File: config.mk
export PLATFORM = ihp-sg13g2
export DESIGN_NAME = rom_seq_ctrl
export DESIGN_NICKNAME = d
export VERILOG_FILES = /design/src/rtl/rom_seq_ctrl.sv
export SDC_FILE = /design/constraint.sdc
export NUM_CORES = 1
export LEC_CHECK = 0
export BUFFER_PORTS_ARGS = -buffer_cell sg13g2_buf_1
export CORE_UTILIZATION = 55
export CTS_BUF_LIST = sg13g2_buf_8
export CTS_CLUSTER_DIAMETER = 120
export DETAILED_ROUTE_END_ITERATION = 8
export PLACE_DENSITY = 0.79
export SYNTH_ARGS = -nofsm -noshare
export SYNTH_HDL_FRONTEND = slang
export SYNTH_SLANG_ARGS = --single-unit
File: constraint.sdc
create_clock -name clk -period 2.01 [get_ports clk]
set_clock_uncertainty 0.15 [all_clocks]
set_input_delay 0.402 -clock clk [delete_from_list [all_inputs] [get_ports clk]]
set_output_delay 0.402 -clock clk [all_outputs]
set_load 0.05 [all_outputs]
File: src/rtl/rom_seq_ctrl.sv
// Playback controller for the LED pattern ROM: steps a windowed address range
// at a programmable rate, single-shot or looping, with start/stop/pause control.
module rom_seq_ctrl #(
    parameter int AW         = 5,
    parameter int PW         = 24,
    parameter int PERIOD_MIN = 1
) (
    input  logic          clk,
    input  logic          rst,
    input  logic          start,
    input  logic          stop,
    input  logic          pause,
    input  logic          loop,
    input  logic [AW-1:0] first_addr,
    input  logic [AW-1:0] last_addr,
    input  logic [PW-1:0] period,
    output logic [AW-1:0] address,
    output logic          busy,
    output logic          step,
    output logic          wrap,
    output logic          done
);

    typedef enum logic [0:0] {
        IDLE = 1'b0,
        RUN  = 1'b1
    } state_t;

    state_t        state_r;
    logic [PW-1:0] cnt_r;
    logic [PW-1:0] plast_r;
    logic [AW-1:0] first_r;
    logic [AW-1:0] last_r;
    logic          loop_r;

    // Terminal count (P-1) for the effective period P = max(period, PERIOD_MIN).
    function automatic logic [PW-1:0] period_last(input logic [PW-1:0] p);
        if (p < PW'(PERIOD_MIN)) begin
            return PW'(PERIOD_MIN) - PW'(1);
        end else begin
            return p - PW'(1);
        end
    endfunction

    // Playback state machine; pulses default low every cycle.
    always_ff @(posedge clk) begin
        if (rst) begin
            state_r <= IDLE;
            address <= {AW{1'b0}};
            busy    <= 1'b0;
            step    <= 1'b0;
            wrap    <= 1'b0;
            done    <= 1'b0;
            cnt_r   <= {PW{1'b0}};
            plast_r <= {PW{1'b0}};
            first_r <= {AW{1'b0}};
            last_r  <= {AW{1'b0}};
            loop_r  <= 1'b0;
        end else begin
            step <= 1'b0;
            wrap <= 1'b0;
            done <= 1'b0;
            if (stop) begin
                state_r <= IDLE;
                busy    <= 1'b0;
            end else if (start) begin
                // Start from IDLE and restart in RUN share the same load.
                state_r <= RUN;
                busy    <= 1'b1;
                step    <= 1'b1;
                address <= first_addr;
                cnt_r   <= {PW{1'b0}};
                plast_r <= period_last(period);
                first_r <= first_addr;
                last_r  <= last_addr;
                loop_r  <= loop;
            end else begin
                case (state_r)
                    IDLE: begin
                        busy <= 1'b0;
                    end
                    RUN: begin
                        if (pause) begin
                            cnt_r <= cnt_r;
                        end else if (cnt_r != plast_r) begin
                            cnt_r <= cnt_r + PW'(1);
                        end else begin
                            cnt_r <= {PW{1'b0}};
                            if (address != last_r) begin
                                address <= address + AW'(1);
                                step    <= 1'b1;
                            end else if (loop_r) begin
                                address <= first_r;
                                step    <= 1'b1;
                                wrap    <= 1'b1;
                            end else begin
                                state_r <= IDLE;
                                busy    <= 1'b0;
                                done    <= 1'b1;
                            end
                        end
                    end
                    default: begin
                        state_r <= IDLE;
                        busy    <= 1'b0;
                    end
                endcase
            end
        end
    end

endmodule

==> impl_results.md, run 1 <==
- First-pass DRT Iterations: 4
- Horizontal die dimension: 152 um
- Via density per instance: 5.90
- Inserted Clock Buffers: 17
- Worst r2r dst: address[4]
- Peak Freq: 562 MHz
- Yosys top cell area share: 44.8%
- Outcome: finished, violations left
- Worst-path clk slew: 0.03 ns
- Filler instances: 649
- WP data required: 1.96 ns
- Maximum level of the CTS H-tree: 4
- Combined flip-flop and latch cell area: 3380 um^2
- Maximum VDD drop: 0.00381 V
- Critical Path Sink: plast_r[4]
- Clock buffer depth: 2
- Vias in the first global route: 3675
- Fin util: 65.9%
- Total of warnings raised by yosys: 1
- Per-instance average area after synthesis: 15.9 um^2
- Timing startpoint of the critical path: period[0]
- Max capacitance violation total: 0
- Number of primary I/O pins: 49
- Worst flop-to-flop path startpoint: cnt_r[18]
- Slew HR: 88.4%
- Path class of the lowest-slack min-delay path: reg -> reg
- Slowest cell on the critical path: sg13g2_nand4_1
- Reported leakage power: 327 nW
- Core region area: 13200 um^2
- Initial antenna violation count: 0
- Metal4 routed wirelength: 553 um
- Xor and xnor fraction of the mapped netlist area: 10.6%
- Pin count of the biggest net entering global routing: 17
- Buffers and inverters on the worst path: 2
- Post-route Metal2 wirelength: 6820 um
- Violations in the final reports: max-fanout violations
- Post-route clock period utilization: 88.5%
- Die Outline Area: 23100 um^2
- Gp weighted congestion: 0.529
- Mux share of post-synthesis cell area: 0.722%
- Cell family contributing the most delay on the critical path: simple AND/OR/NAND/NOR gates
- Gate Count Post-Synth: 475
- Startpoint types: input pin
- Post-synthesis cell type with the largest combined area: sg13g2_dfrbpq_1
- Number of clock sinks: 69
- Worst EP arrival: 1.73 ns
- Setup slack of the most critical reg-to-reg path: 0.24 ns
- Design Area, Final: 8710 um^2
- Clock tree root driver cell: sg13g2_buf_8
- GRT Residual Overflow: 0
- Layout Area Growth over Synthesis: 15.5%
- Pins over their fanout limit: 1
- Total vias in the final route: 3645
- Post-detail-place hpwl: 10700 um
- Remaining DRCs: 0
- Setup bufs post-CTS: 0
- Sequential area share after synthesis: 44.8%
- Combinational family with the most area after synthesis: simple AND/OR/NAND/NOR gates
- Simple logic cell fraction of the synthesized area: 26.1%
- Worst Hold Path Cells: 2
- Prevailing post-synth register cell: sg13g2_dfrbpq_1
- Hold buffer count at CTS: 0
- Final #Nets: 649
- Largest stage delay on the critical path: 0.26 ns
- Effective utilization at floorplan: 57.0%
- Final-report setup violation count: 0
- Drt first-iter violations: 177
- Y dimension of the die: 152 um
- Layout cell share with drive strength beyond 1: 4.85%
- Insertion delay of the later-clocked pin in the worst-skew pair: 0.23 ns
- RSZ-0062 raised after global routing: false
- Std cell rows: 30
- Tapcells: 0
- Leading post-synthesis cells by cell area: sg13g2_dfrbpq_1 45%, sg13g2_xor2_1 7.3%, sg13g2_nand2_1 6.1%
- First-pass GRT wire length: 22100 um
- Metal3 layer wire length in the routed design: 5940 um
- CTS tree: done
- CP endpoint kind: register
- Placed cell areas: 8240 um^2
- Area fraction in compound gates after synthesis: 11.7%
- Minimum clock period: 1.78 ns
- Actual transition at the worst max-transition pin: 0.291 ns
- Setup TNS Final: 0 ns
- Worst-case setup slack after placement: 0.0211 ns
- Synth cell types: 34
- Combined area of the multi-input logic cells: 3710 um^2
- Routed WL: 13300 um
- Power density cells: 370 nW/um^2
- Crit Path Category: in -> reg
- Crit Path Max Fanout: 8
- Cell-by-cell trace of the critical path: buf_1 -> nor4_2 -> nand4_1 -> nor3_2 -> nand2_2 -> nand2_2 -> buf_1 -> o21ai_1
- Number of antenna cells inserted: 0
- Max-slew violations: 0
- Setup slack after layout: 0.231 ns
- Cell area after technology mapping: 7540 um^2
- Placed instance count: 589
- Port bufs: 48
- CP Depth: 8
- Avg WL per Cell: 21.5 um
- Post-layout instance count excluding filler cells: 618
- Final hold vios: 0
- Final ANT Viol Nets: 0
- FF+latch count, synth: 69
- Cell depth of the worst flop-to-flop path: 7
- Total track usage: 8.23%
- Post-cts resize count: 0
## cell type report
| cell class | count | share of cell area, % |
|---|---|---|
| multi-input cells | 358 | 42.6 |
| flip-flops and latches | 69 | 38.8 |
| repair buffers | 79 | 6.66 |
| tie cells | 69 | 5.75 |
| clock buffers | 17 | 4.60 |
| inverters | 15 | 0.937 |
| clock inverters | 11 | 0.687 |
## worst register-to-register path: cells and delay by family, from the launching register on
family / cells / stage delay [ns]
xor gates and xnor gates: 1 / 0.15
DFF: 1 / 0.26
buffers and inverters: 1 / 0.12
and+or+nand+nor: 4 / 0.74
AOI/OAI and AO/OA: 1 / 0.23
## state kept, by name, summed over array words and instances (netlist names)
register  flops
address       5
busy          1
cnt_r        24
done          1
first_r       5
last_r        5
loop_r        1
plast_r      24
state_r       1
step          1
wrap          1
## synthesized netlist by cell type, types with 3 or more instances
cell type,number
sg13g2_nand2_2,3
sg13g2_buf_1,14
sg13g2_nor3_2,3
sg13g2_nor3_1,11
sg13g2_a221oi_1,5
sg13g2_nand2_1,63
sg13g2_and4_1,6
sg13g2_xor2_1,38
sg13g2_inv_1,15
sg13g2_nor2_1,27
sg13g2_mux2_1,3
sg13g2_buf_2,9
sg13g2_a21oi_1,24
sg13g2_or4_1,3
sg13g2_or2_1,8
sg13g2_buf_4,6
sg13g2_xnor2_1,17
sg13g2_and2_1,12
sg13g2_a21o_1,11
sg13g2_nand3_1,13
sg13g2_nand2b_1,11
sg13g2_nand4_1,16
sg13g2_nor4_1,14
sg13g2_nor2b_1,8
sg13g2_nor4_2,6
sg13g2_nand3b_1,3
sg13g2_dfrbpq_1,69
sg13g2_o21ai_1,49
## cell usage in the layout (no fill, tap or decap), types with 8 or more instances in the layout
master           count
sg13g2_nand3_1      13
sg13g2_nand4_1      16
sg13g2_nand2_1      63
sg13g2_a21oi_1      24
sg13g2_xnor2_1      17
sg13g2_or2_1         8
sg13g2_nor2b_1       8
sg13g2_nor2_1       27
sg13g2_o21ai_1      49
sg13g2_tiehi        69
sg13g2_dfrbpq_1     69
sg13g2_nand2b_1     11
sg13g2_and2_1       12
sg13g2_buf_1        78
sg13g2_buf_8        17
sg13g2_nor4_1       14
sg13g2_a21o_1       11
sg13g2_nor3_1       11
sg13g2_inv_1        26
sg13g2_xor2_1       38
## metal layers
layer   share of wire (%)  global-route usage [%]
Metal2                 51                    20.8
Metal3                 45                    13.0
Metal4                4.2                  0.0393
Metal5                  0                       0
## how the worst min path moves through the flow
stage                     start           to  slack, ns
floorplan           plast_r[11]  plast_r[11]       0.12
global placement     plast_r[4]   plast_r[4]       0.14
detailed placement  plast_r[14]  plast_r[14]       0.14
CTS                 plast_r[14]  plast_r[14]       0.15
global route        plast_r[13]  plast_r[13]       0.16
finish              plast_r[14]  plast_r[14]       0.14
## logic make-up after synthesis
group,after synthesis
mux,3
compound gates,90
xor+xnor,55
simple gates,210
flops,69
other cells,1
buf+inv,47
## power by group
part | switching [mW] | total (mW) | internal, mW
registers | 0.0275 | 1.94 | 1.92
clock network | 0.388 | 1.02 | 0.631
logic | 0.166 | 0.264 | 0.0982
total | 0.582 | 3.23 | 2.65
## stage by stage
step / power [mW] / hold slack, ns
floorplan: 2.14 / 0.122
global placement: 2.20 / 0.136
detailed placement: 2.22 / 0.139
CTS: 3.24 / 0.146
global route: 3.35 / 0.156
finish: 3.23 / 0.144
No activity file was read; power rests on OpenSTA's default activity.
==> inputs of run 2 (changes only) <==
==> config.mk (replaced) <==
export PLATFORM = ihp-sg13g2
export DESIGN_NAME = rom_seq_ctrl
export DESIGN_NICKNAME = d
export VERILOG_FILES = /design/src/rtl/rom_seq_ctrl.sv
export SDC_FILE = /design/constraint.sdc
export NUM_CORES = 1
export LEC_CHECK = 0
export CORE_UTILIZATION = 55
export CTS_BUF_LIST = sg13g2_buf_8
export CTS_CLUSTER_DIAMETER = 120
export DETAILED_ROUTE_END_ITERATION = 8
export DONT_BUFFER_PORTS = 1
export PLACE_DENSITY = 0.75
export SYNTH_ARGS = -nofsm -noshare
export SYNTH_HDL_FRONTEND = slang
export SYNTH_SLANG_ARGS = --single-unit
==> run 2 against run 1 <==
Against the previous run:
- final cell count fell by 8.4%
- the flow still finishes with violations (max-fanout violations)
- design area fell by 4.3%
- routed wire length fell by 0.11%
- sequential share of layout area rose by 1.8 points
- critical path depth did not move
- largest cell class unchanged
- die area did not move
- setup slack improved by 0.0032 ns
- maximum frequency rose by 0.18%
- register-to-register slack barely moved
- via count fell by 7.1%
==> impl_results.md, run 2 (synthesis gave the netlist of run 1 again) <==
- Outcome: finished, violations left
- Violations in the final reports: max-fanout violations
- Power density cells: 384 nW/um^2 (+3.6%)
- CP endpoint kind: register
- Maximum VDD drop: 0.00428 V (+12%)
- Setup bufs post-CTS: 0 (unchanged)
- Combined flip-flop and latch cell area: 3380 um^2 (unchanged)
- Largest registers: cnt_r (24), plast_r (24)
- Initial antenna violation count: 0 (unchanged)
- Pin count of the biggest net entering global routing: 27 (+10)
- Max-slew violations: 0 (unchanged)
- Post-layout instance count excluding filler cells: 566 (-8.4%)
- Metal3 layer wire length in the routed design: 5940 um (about the same)
- Setup slack of the most critical reg-to-reg path: 0.23 ns (about the same)
- Core region area: 13200 um^2 (unchanged)
- Filler instances: 699 (+7.7%)
- RSZ-0062 raised after global routing: false
- Metal4 routed wirelength: 201 um (-64%)
- Effective utilization at floorplan: 57.0% (unchanged)
- Hold buffer count at CTS: 0 (unchanged)
- Port bufs: 0 (-100%)
- Combined area of the multi-input logic cells: 3710 um^2 (unchanged)
- Std cell rows: 30 (unchanged)
- Path class of the lowest-slack min-delay path: in -> reg
- Pins over their fanout limit: 1 (unchanged)
- Final #Nets: 597 (-8.0%)
- Peak Freq: 563 MHz (+0.18%)
- Worst-case setup slack after placement: 0.114 ns (+0.0932 ns)
- Tapcells: 0 (unchanged)
- Placed instance count: 537 (-8.8%)
- Post-route clock period utilization: 88.4% (-0.16 points)
- Most used cells in the layout excluding fill and tap cells: 69 x sg13g2_dfrbpq_1, 69 x sg13g2_tiehi, 63 x sg13g2_nand2_1
- Drt first-iter violations: 257 (+45%)
- Setup TNS Final: 0 ns (unchanged)
- Worst flop-to-flop path startpoint: cnt_r[18]
- Clock buffer depth: 2 (unchanged)
- Avg WL per Cell: 23.5 um (+9.1%)
- Worst EP arrival: 1.73 ns (about the same)
- Number of primary I/O pins: 49 (unchanged)
- Post-cts resize count: 0 (unchanged)
- Clock tree root driver cell: sg13g2_buf_8
- Number of clock sinks: 69 (unchanged)
- Remaining DRCs: 0 (unchanged)
- Timing startpoint of the critical path: cnt_r[18]
- Layout cell share with drive strength beyond 1: 5.30% (+0.45 points)
- Minimum clock period: 1.78 ns (-0.00325 ns)
- Via density per instance: 5.98 (+1.4%)
- Crit Path Category: reg -> reg
- Layout Area Growth over Synthesis: 10.5%
- CTS tree: done
- Cell depth of the worst flop-to-flop path: 8 (+1)
- Final hold vios: 0 (unchanged)
- GRT Residual Overflow: 0 (unchanged)
- Final-report setup violation count: 0 (unchanged)
- Critical Path Sink: cnt_r[3]
- Y dimension of the die: 152 um (unchanged)
- Die Outline Area: 23100 um^2 (unchanged)
- Total vias in the final route: 3386 (-7.1%)
- Post-route Metal2 wirelength: 7150 um (+4.9%)
- First-pass GRT wire length: 21400 um (-3.2%)
- Insertion delay of the later-clocked pin in the worst-skew pair: 0.23 ns (about the same)
- Number of antenna cells inserted: 0 (unchanged)
- Post-route total power: 3.20 mW (-0.92%)
- Reported leakage power: 336 nW (+2.8%)
- First-pass DRT Iterations: 4 (unchanged)
- Final ANT Viol Nets: 0 (unchanged)
- Gp weighted congestion: 0.524 (-0.87%)
- Worst r2r dst: cnt_r[3]
- Setup slack after layout: 0.234 ns (+0.00325 ns)
- Post-detail-place hpwl: 10500 um (-1.3%)
- Max capacitance violation total: 0 (unchanged)
- Routed WL: 13300 um (-0.11%)
- Inserted Clock Buffers: 17 (unchanged)
- Horizontal die dimension: 152 um (unchanged)
- Crit Path Max Fanout: 8 (unchanged)
- WP data required: 1.96 ns (about the same)
- Total track usage: 8.07% (-0.17 points)
- Startpoint types: register
- Worst hold slack: 0.0778 ns (-0.0661 ns)
- Vias in the first global route: 3446 (-6.2%)
- Slew HR: 86.1% (-2.3 points)
- Worst-path clk slew: 0.03 ns (about the same)
- Maximum level of the CTS H-tree: 4 (unchanged)
- Actual transition at the worst max-transition pin: 0.349 ns (+0.0575 ns)
run 2: cell count changes in the layout (fill, tap and decap cells not counted), sizes merged:
cell	previous run	this run
buf	96	44
run 2: layout make-up:
type / instances / area share [%]
Tie cell: 69 / 6.01
Timing Repair Buffer: 27 / 2.44
Inverter: 15 / 0.980
Sequential cell: 69 / 40.6
Clock buffer: 17 / 4.81
Multi-Input combinational cell: 358 / 44.5
Clock inverter: 11 / 0.718
run 2: worst min path at each step:
| stage | startpoint | to | slack, ns | depth (start not counted) |
|---|---|---|---|---|
| final | rst | first_r[1] | 0.08 | 1 |
| after global routing | rst | first_r[0] | 0.07 | 1 |
| after CTS | rst | first_r[0] | 0.08 | 1 |
| after detailed placement | first_r[2] | first_r[2] | 0.14 | 2 |
| after global placement | plast_r[3] | plast_r[3] | 0.13 | 2 |
| after floorplan | plast_r[11] | plast_r[11] | 0.12 | 2 |
run 2: critical path, stage by stage (launching register included):
cell             delay [ns]
sg13g2_dfrbpq_1        0.26
sg13g2_xor2_1          0.15
sg13g2_nor4_2          0.17
sg13g2_nand4_1         0.12
sg13g2_buf_4           0.12
sg13g2_or2_1           0.15
sg13g2_o21ai_1         0.21
sg13g2_buf_1           0.23
sg13g2_nor2_1          0.08
run 2: where the power goes:
part	internal [mW]	switching [mW]	total, mW
clock network	0.631	0.398	1.03
logic	0.0846	0.142	0.227
registers	1.92	0.0260	1.94
total	2.63	0.566	3.20
run 2: layer usage:
metal | global-route usage (%) | part of all wire [%] | vias to the layer above
Metal3 | 12.8 | 45 | 59
Metal1 | - | - | 1790
Metal2 | 20.4 | 54 | 1537
Metal4 | 0 | 1.5 | 0
Metal5 | 0 | 0 | -
run 2: metrics by stage:
| stage | area, um^2 | util (%) |
|---|---|---|
| 2_1_floorplan | 8030 | - |
| 3_3_place_gp | 7860 | 59.4 |
| 3_5_place_dp | 7860 | 59.4 |
| 4_1_cts | 8320 | 62.9 |
| 5_1_grt | 8340 | 63.0 |
| 6_report | 8340 | 63.0 |
==> inputs of run 3 (changes only) <==
--- a/config.mk
+++ b/config.mk
@@ -5,12 +5,13 @@
 export SDC_FILE = /design/constraint.sdc
 export NUM_CORES = 1
 export LEC_CHECK = 0
-export CORE_UTILIZATION = 55
+export CORE_UTILIZATION = 60
 export CTS_BUF_LIST = sg13g2_buf_8
 export CTS_CLUSTER_DIAMETER = 120
 export DETAILED_ROUTE_END_ITERATION = 8
 export DONT_BUFFER_PORTS = 1
-export PLACE_DENSITY = 0.75
+export PLACE_DENSITY = 0.8
+export SKIP_LAST_GASP = 1
 export SYNTH_ARGS = -nofsm -noshare
 export SYNTH_HDL_FRONTEND = slang
 export SYNTH_SLANG_ARGS = --single-unit
==> run 3 against run 2 <==
Against the previous run:
- die area down 6.4%
- setup slack worse by 0.017 ns
- the flow still finishes with violations (max-fanout violations)
- worst hold slack better by 0.00076 ns
- critical path type unchanged
- first-iteration DRC count down 11%
- sequential power about the same
- design area about the same
- global-route usage up 0.96 points
==> impl_results.md, run 3 (synthesis gave the netlist of run 1 again) <==
- Y dimension of the die: 147 um (-3.3%)
- Largest stage delay on the critical path: 0.23 ns (-0.03 ns)
- Final #Nets: 597 (unchanged)
- Post-route Metal2 wirelength: 7460 um (+4.3%)
- Avg WL per Cell: 24.4 um (+3.7%)
- Number of primary I/O pins: 49 (unchanged)
- Worst hold slack: 0.0786 ns (+0.000760 ns)
- Gp weighted congestion: 0.518 (-1.1%)
- Crit Path Category: reg -> reg
- WP data required: 1.96 ns (about the same)
- Placed instance count: 537 (unchanged)
- CTS tree: done
- Max-slew violations: 0 (unchanged)
- Number of clock sinks: 69 (unchanged)
- Final-report setup violation count: 0 (unchanged)
- Power density cells: 383 nW/um^2 (-0.20%)
- Most used cells in the layout excluding fill and tap cells: 69 x sg13g2_dfrbpq_1, 69 x sg13g2_tiehi, 63 x sg13g2_nand2_1
- Post-detail-place hpwl: 10800 um (+2.2%)
- First-pass GRT wire length: 21800 um (+1.5%)
- Metal3 track demand over resource in global routing: 13.2% (+0.35 points)
- Layout cell share with drive strength beyond 1: 5.48% (+0.18 points)
- Post-layout instance count excluding filler cells: 566 (unchanged)
- Fraction of power consumed by the clock network: 31.9% (-0.3 points)
- First-pass DRT Iterations: 4 (unchanged)
- Routed WL: 13800 um (+3.7%)
- Drt first-iter violations: 230 (-11%)
- Total internal power: 2.63 mW (about the same)
- Horizontal die dimension: 147 um (-3.3%)
- Maximum VDD drop: 0.00398 V (-6.9%)
- Port bufs: 0 (unchanged)
- Slowest cell on the critical path: sg13g2_or4_1
- Pins over their fanout limit: 1 (unchanged)
- Switching Share: 17.6% (-0.14 points)
- Maximum level of the CTS H-tree: 4 (unchanged)
- Clock tree root driver cell: sg13g2_buf_8
- Post-route clock period utilization: 89.2% (+0.83 points)
- Metal3 layer wire length in the routed design: 5750 um (-3.1%)
- GRT Residual Overflow: 0 (unchanged)
- Remaining DRCs: 0 (unchanged)
- Insertion delay of the later-clocked pin in the worst-skew pair: 0.23 ns (about the same)
- Die Outline Area: 21600 um^2 (-6.4%)
- Worst r2r dst: address[3]
- Slew HR: 85.2% (-0.91 points)
- Worst flop-to-flop path startpoint: cnt_r[21]
- Via density per instance: 6.01 (+0.50%)
- Layout Area Growth over Synthesis: 10.6% (about the same)
- RSZ-0062 raised after global routing: false
- Vias in the first global route: 3369 (-2.2%)
- Tapcells: 0 (unchanged)
- Outcome: finished, violations left
- Actual transition at the worst max-transition pin: 0.372 ns (+0.0229 ns)
- Final hold vios: 0 (unchanged)
- Clock buffer depth: 2 (unchanged)
- Worst EP arrival: 1.74 ns (about the same)
- Metal2 capacity usage during global routing: 23.5% (+3.1 points)
- Net switching power: 0.560 mW (-0.97%)
- Critical Path Sink: address[3]
- Busiest metal layer after global routing: Metal2
- Metal4 routed wirelength: 573 um (+190%)
- Worst-path clk slew: 0.03 ns (about the same)
- Effective utilization at floorplan: 61.5% (+4.5 points)
- Setup TNS Final: 0 ns (unchanged)
- Total track usage: 9.03% (+0.96 points)
- Number of antenna cells inserted: 0 (unchanged)
- Std cell rows: 29 (-3.3%)
- Final ANT Viol Nets: 0 (unchanged)
- Crit Path Max Fanout: 8 (unchanged)
- Fin util: 68.0% (+5.0 points)
- Cell depth of the worst flop-to-flop path: 8 (unchanged)
- Minimum clock period: 1.79 ns (+0.0168 ns)
- Hold buffer count at CTS: 0 (unchanged)
- Combinational Power Share: 7.2% (about the same)
- Cell-by-cell trace of the critical path: xor2_1 -> nor4_1 -> nand4_1 -> buf_4 -> or4_1 -> buf_1 -> a221oi_1 -> nand2b_1
- Pin count of the biggest net entering global routing: 27 (unchanged)
- Peak Freq: 558 MHz (-0.94%)
- Path class of the lowest-slack min-delay path: in -> reg
- Max capacitance violation total: 0 (unchanged)
- Reported leakage power: 279 nW (-17%)
- Largest registers: cnt_r (24), plast_r (24)
- Initial antenna violation count: 0 (unchanged)
- Inserted Clock Buffers: 17 (unchanged)
- Setup slack of the most critical reg-to-reg path: 0.22 ns (-0.02 ns)
- Total vias in the final route: 3403 (+0.50%)
- Timing startpoint of the critical path: cnt_r[21]
- Startpoint types: register
- Core region area: 12300 um^2 (-7.3%)
- CP endpoint kind: register
- Reg power frac: 60.8% (about the same)
- Violations in the final reports: max-fanout violations
- Metal4 routing resource usage after global routing: 0.809% (+0.81 points)
==> run 3: cell types whose count changed in the layout (fill, tap and decap cells not counted) <==
cell and change:
sg13g2_buf_1 -1, sg13g2_buf_2 +1
==> run 3: layout make-up <==
cell class	count	area [um^2]
tie	69	501
inverter	15	81.6
sequential	69	3380
clock buffer	17	401
multi-input combinational	358	3710
timing repair buffer	27	205
fill	609	3920
clock inverter	11	59.9
==> run 3: timing repair <==
item                                    CTS  global route
resized for setup                         0             0
setup buffers                             0             1
endpoints found under the setup margin    0             4
==> run 3: through the flow <==
step	total power [mW]	setup slack (ns)	instance area (um^2)
6_report	3.19	0.217	8340
5_1_grt	3.29	0.123	8340
4_1_cts	3.20	0.0792	8320
3_5_place_dp	2.18	0.148	7860
3_3_place_gp	2.17	0.159	7860
2_1_floorplan	2.14	0.430	8030
==> run 3: worst max-delay path: cells and delay by family, from the launching register on <==
family                 cells  cell delay, ns
XOR/XNOR                   1            0.12
AO/OA/AOI/OAI              1            0.21
buffers and inverters      2            0.28
flip-flops                 1            0.22
AND/OR/NAND/NOR            4            0.70
==> run 3: power by group through the flow <==
stage | Combinational (mW) | Sequential [mW] | Clock (mW)
after floorplan | 0.180 | 1.96 | 0
after global placement | 0.215 | 1.96 | 0
after detailed placement | 0.220 | 1.96 | 0
after CTS | 0.222 | 1.94 | 1.03
after global routing | 0.258 | 1.94 | 1.09
final | 0.230 | 1.94 | 1.02
==> run 3: per-layer routing <==
layer,share of wire [%],vias to the layer above
Metal5,0,-
Metal1,-,1794
Metal2,54,1527
Metal3,42,82
Metal4,4.2,0
==> run 3: worst min-delay path by stage <==
stage                           start           to  slack, ns  cells after the start
after global routing              rst   first_r[0]       0.06                      1
after CTS                         rst   first_r[1]       0.08                      1
after floorplan           plast_r[11]  plast_r[11]       0.12                      2
final                             rst   first_r[1]       0.08                      1
after global placement     first_r[3]   first_r[3]       0.13                      2
after detailed placement   first_r[3]   first_r[3]       0.13                      2
